**src/rtl/enoc_link_pipe.sv**
```systemverilog
// enoc_link_pipe: multi-channel skid-buffered link pipeline with per-channel
// occupancy and delivered-flit counters. Each channel is an independent lane.

module enoc_link_lane #(
  parameter int WIDTH     = 64,
  parameter int STAGES    = 2,
  parameter int CNT_WIDTH = 32,
  parameter int OCC_W     = 3
) (
  input  logic                 clk,
  input  logic                 reset,
  input  logic [WIDTH-1:0]     i_data,
  input  logic                 i_data_val,
  output logic                 o_en,
  output logic [WIDTH-1:0]     o_data,
  output logic                 o_data_val,
  input  logic                 i_en,
  input  logic                 i_clear,
  output logic [OCC_W-1:0]     o_occupancy,
  output logic [CNT_WIDTH-1:0] o_flit_count
);

  // vld_pipe[k] is the valid entering stage k; vld_pipe[STAGES] is the lane output.
  // rdy_pipe[k] is the enable stage k offers upstream; rdy_pipe[STAGES] is i_en.
  logic [STAGES:0]              vld_pipe;
  logic [STAGES:0]              rdy_pipe;
  logic [STAGES-1:0]            push, pop;
  logic [STAGES-1:0][1:0]       cnt;
  logic [STAGES-1:0][WIDTH-1:0] head, tail, din;

  // Handshake fabric between stages; enables come from counts only, so i_en
  // never reaches o_en combinationally.
  always_comb begin
    vld_pipe         = '0;
    rdy_pipe         = '0;
    din              = '0;
    vld_pipe[0]      = i_data_val;
    rdy_pipe[STAGES] = i_en;
    din[0]           = i_data;
    for (int k = 0; k < STAGES; k++) begin
      vld_pipe[k+1] = (cnt[k] != 2'd0);
      rdy_pipe[k]   = (cnt[k] != 2'd2);
    end
    for (int k = 1; k < STAGES; k++) din[k] = head[k-1];
    for (int k = 0; k < STAGES; k++) begin
      push[k] = vld_pipe[k]   & rdy_pipe[k];
      pop[k]  = vld_pipe[k+1] & rdy_pipe[k+1];
    end
  end

  // Per-stage 2-entry FIFO: head is the oldest entry, tail the skid slot.
  always_ff @(posedge clk) begin
    if (reset) begin
      cnt  <= '0;
      head <= '0;
      tail <= '0;
    end else begin
      for (int k = 0; k < STAGES; k++) begin
        case ({push[k], pop[k]})
          2'b10: begin
            if (cnt[k] == 2'd0) head[k] <= din[k];
            else                tail[k] <= din[k];
            cnt[k] <= cnt[k] + 2'd1;
          end
          2'b01: begin
            if (cnt[k] == 2'd2) head[k] <= tail[k];
            cnt[k] <= cnt[k] - 2'd1;
          end
          // Push and pop together only happens at count 1 (full stage refuses
          // pushes, empty stage cannot pop): data advances, count unchanged.
          2'b11: head[k] <= din[k];
          default: ;
        endcase
      end
    end
  end

  // Occupancy is the sum of the stage counts.
  always_comb begin
    o_occupancy = '0;
    for (int k = 0; k < STAGES; k++) o_occupancy = o_occupancy + OCC_W'(cnt[k]);
  end

  // Delivered-flit counter; clear beats a same-cycle delivery.
  always_ff @(posedge clk) begin
    if (reset || i_clear)             o_flit_count <= '0;
    else if (vld_pipe[STAGES] & i_en) o_flit_count <= o_flit_count + 1'b1;
  end

  assign o_en       = ~reset & rdy_pipe[0];
  assign o_data     = head[STAGES-1];
  assign o_data_val = vld_pipe[STAGES];

endmodule

module enoc_link_pipe #(
  parameter int WIDTH     = 64,
  parameter int CHANNELS  = 4,
  parameter int STAGES    = 2,
  parameter int CNT_WIDTH = 32
) (
  input  logic                                           clk,
  input  logic                                           reset,
  input  logic [CHANNELS-1:0][WIDTH-1:0]                 i_data,
  input  logic [CHANNELS-1:0]                            i_data_val,
  output logic [CHANNELS-1:0]                            o_en,
  output logic [CHANNELS-1:0][WIDTH-1:0]                 o_data,
  output logic [CHANNELS-1:0]                            o_data_val,
  input  logic [CHANNELS-1:0]                            i_en,
  input  logic                                           i_clear,
  output logic [CHANNELS-1:0][$clog2(2*STAGES+1)-1:0]    o_occupancy,
  output logic [CHANNELS-1:0][CNT_WIDTH-1:0]             o_flit_count
);

  localparam int OCC_W = $clog2(2*STAGES+1);

  if (STAGES < 1 || STAGES > 8) begin : g_bad_stages
    $error("enoc_link_pipe: STAGES=%0d outside legal range 1..8", STAGES);
  end

  // One independent lane per channel.
  for (genvar c = 0; c < CHANNELS; c++) begin : g_lane
    enoc_link_lane #(
      .WIDTH(WIDTH), .STAGES(STAGES), .CNT_WIDTH(CNT_WIDTH), .OCC_W(OCC_W)
    ) u_lane (
      .clk          (clk),
      .reset        (reset),
      .i_data       (i_data[c]),
      .i_data_val   (i_data_val[c]),
      .o_en         (o_en[c]),
      .o_data       (o_data[c]),
      .o_data_val   (o_data_val[c]),
      .i_en         (i_en[c]),
      .i_clear      (i_clear),
      .o_occupancy  (o_occupancy[c]),
      .o_flit_count (o_flit_count[c])
    );
  end

endmodule

```
**config.mk**
```make
export PLATFORM = asap7
export DESIGN_NAME = enoc_link_pipe
export DESIGN_NICKNAME = d
export VERILOG_FILES = /design/src/rtl/enoc_link_pipe.sv
export SDC_FILE = /design/constraint.sdc
export NUM_CORES = 2
export LEC_CHECK = 0
export BUFFER_PORTS_ARGS = -buffer_cell BUFx2_ASAP7_75t_R
export CELL_PAD_IN_SITES_DETAIL_PLACEMENT = 0
export CELL_PAD_IN_SITES_GLOBAL_PLACEMENT = 1
export CORE_ASPECT_RATIO = 1.5
export CORE_MARGIN = 2.5
export CORE_UTILIZATION = 35
export CORNER = BC
export CTS_BUF_LIST = BUFx8_ASAP7_75t_R
export DETAILED_ROUTE_END_ITERATION = 8
export PLACE_DENSITY_LB_ADDON = 0.1
export SYNTH_ARGS = -nofsm -noshare
export SYNTH_HDL_FRONTEND = slang
export SYNTH_SLANG_ARGS = --single-unit
```
**constraint.sdc**
```tcl
# times in ps, capacitances in fF
create_clock -name clk -period 200 [get_ports clk]
set_input_delay 30 -clock clk [delete_from_list [all_inputs] [get_ports clk]]
set_output_delay 30 -clock clk [all_outputs]
set_load 2 [all_outputs]
```
==> reports/qor.csv <==
metric,value,unit
post-synth net total,6359,
register area share after synthesis,43.9,%
H-tree levels,4,
Layout area overhead,38.3,%
Util after Layout,48.9,%
CP Capture Type,output port,
Avg Inst Size Synth,0.128,sq um
Slew HR,74.7,%
top-area cell type share of the netlist area,43.9,%
most common library cells after synthesis,"DFFHQNx1, NAND2x1, OA211x2, INVx1, BUFx2",
global route overflow,0,
PortBufs,670,
Syn Inst Count,6088,
clk slew on worst S/H paths,12,ps
synthesized flop and latch total,1168,
final worst slack,-59.4,ps
synth top area cells,"DFFHQNx1, OA211x2, NAND2x1",
Final ANT Viol Nets,0,
run status,"finished, violations left",
Leak,802,nW
largest net degree at the start of global routing,70,
WL M3,10800,microns
M2 Track Usage GR,22.2,%
clk_skew,6.90,ps
Synth Cell Area,777,sq um
Initial DRC Count,1224,
CP max FO,3,
drt via density,6.79,
CTS Sinks,1168,
grt M4 use,4.19,%
MaxCap Viol Count,0,
drt first pass iters,4,
final cycle utilization of the critical path,130,%
placed cells,7307,
PD cells,19500,mW/mm^2
DP Worst Slack,-11.7,ps
die height,62.7,microns
core box area,0.00220,sq mm
CP arrival,229,ps
RSZ-0062 raised after global routing,yes,
CTS tree,built,
CP Class,reg -> out,
slew at the pin with the worst max-slew slack,81.1,ps
Initial Util,35.3,%
clk root buf,BUFx8,
"Clk Latency, worst-skew pair",92,ps
placed cell area,861,sq um
Worst setup SP type,flop,
Synth area leader,DFFHQNx1,
Routed WL per cell,2.49,microns
share of flip-flops with an asynchronous set or reset,0,%
vias,64000,
GR Util M3,18.7,%
nets,9068,
Setup Viol. Count Final,875,
Final Instance Area,0.00107,sq mm
CTS max path bufs,4,
non-filler instance count after layout,9429,
"count leader, synth",DFFHQNx1,
GRT Total Usage,9.65,%
IO Pins,671,
post-DP HPWL,15800,microns
Ys Warns,1,
Final Hold Fails,0,
die width,43.5,microns
Cell variety after synth,36,
Peak supply drop,7130,uV
Die ar.,0.00272,sq mm
main flop type after synthesis,DFFHQNx1,
Max Slew Vio Count,0,
Final GP Congestion,0.563,
first-pass GRT wire length,33700,microns
vias in the first global route,58700,
Multi-input gate area,372,sq um
Period minus WS final,259,ps
Hold/Removal Path Class,in -> reg,
"Data required, critical path",170,ps
M4 WL,2530,microns
setup TNS,-12798,ps
total chip power,21.0,mW
Post-Route WL,23500,microns
FF/Latch Area,341,sq um
Hold WS,17.5,ps
num rows,212,
"Most Used Layer, Global Route",M2,
fillers,11500,
wire length on M2,9370,microns
n_diodes,0,
failing checks,negative setup slack,
Max Fclk,3860,MHz
# DRC,0,
share of cells above drive strength 1,59.7,%
Num CTS Buffers,146,
-- registers in the layout, summed over array words and instances, names as in the netlist --
signal,cells
g_lane.u_lane.cnt,16
g_lane.u_lane.o_flit_count,128
g_lane.u_lane.o_data,256
g_lane.u_lane.din,256
g_lane.u_lane.tail,512
-- worst max-delay path: stages, from the launching register on --
cell      delay [ps]
DFFHQNx1          41
BUFx3             19
INVx3              6
BUFx6f            12
FAx1              27
INVx1             15
BUFx3             17
-- cell usage in the layout (no fill, tap or decap), types with 4 or more instances in the layout --
cell type,count
AND2x2,250
AND2x4,34
AND3x1,53
AND4x1,4
AO21x1,15
AO22x2,4
AO32x1,67
AOI21x1,10
AOI221x1,4
BUFx12f,69
BUFx2,1689
BUFx3,950
BUFx4,8
BUFx4f,20
BUFx6f,306
BUFx8,181
DFFHQNx1,1157
DFFHQNx2,11
FAx1,4
INVx1,724
INVx2,109
INVx3,34
INVx4,6
NAND2x1,1071
NAND2x2,47
NOR2x1,241
NOR2x2,23
OA211x2,971
OA21x2,460
OAI21x1,40
OR2x2,33
OR3x1,94
OR3x2,8
OR4x1,65
OR4x2,6
OR5x1,33
XNOR2x2,69
XOR2x2,4
-- cells by family after synthesis --
| kind of cell | count (synthesis) | share of synthesized area (%) |
|---|---|---|
| AND/OR/NAND/NOR | 1971 | 22.5 |
| AO/OA/AOI/OAI | 1578 | 22.8 |
| buffers and inverters | 1293 | 9.17 |
| flip-flops | 1168 | 43.9 |
| XOR/XNOR | 74 | 1.53 |
| adder cells (fa/ha/maj) | 4 | 0.105 |
-- worst paths after layout --
| kind | startpoint | end | slack (ps) | cells past startpoint |
|---|---|---|---|---|
| worst min-delay path | i_data[165] | g_lane[2].u_lane.tail[37]$_SDFFE_PP0P_ | 18 | 7 |
| worst max-delay path | g_lane[2].u_lane.cnt[1]$_SDFFE_PP0P_ | o_occupancy[7] | -59 | 6 |
| worst max register to register | g_lane[3].u_lane.cnt[3]$_SDFFE_PP0P_ | g_lane[3].u_lane.o_data[33]$_SDFFE_PP0P_ | -35 | 10 |
| worst min register to register | g_lane[0].u_lane.o_data[2]$_SDFFE_PP0P_ | g_lane[0].u_lane.o_data[2]$_SDFFE_PP0P_ | 44 | 2 |
-- power breakdown --
group / internal (mW) / total (mW) / leakage, nW / switching (mW)
Combinational: 2.20 / 3.88 / 581 / 1.68
Clock: 4.15 / 7.49 / 29.0 / 3.34
Sequential: 9.34 / 9.59 / 192 / 0.248
Total: 15.7 / 21.0 / 802 / 5.27
-- what timing repair did --
action,CTS,global route
hold buffers,1332,0
hold endpoints to repair,627,0
gates cloned,14,63
setup buffers,401,78
pin swaps,66,197
resized for setup,681,328
endpoints found under the setup margin,623,1236
-- final cells by class --
class	count	share of cell area [%]
flip-flops and latches	1168	31.7
multi-input cells	3632	34.7
well taps	531	1.44
clock buffers	181	2.95
repair buffers	3044	25.4
clock inverters	68	0.303
inverters	805	3.52
-- metal layers --
layer	up-vias	part of all wire, %
M5	0	3.2
M7	-	0
M1	25600	-
M4	508	11
M2	34900	40
M6	0	0
M3	3018	46
Power figures use the tool's default switching activity.
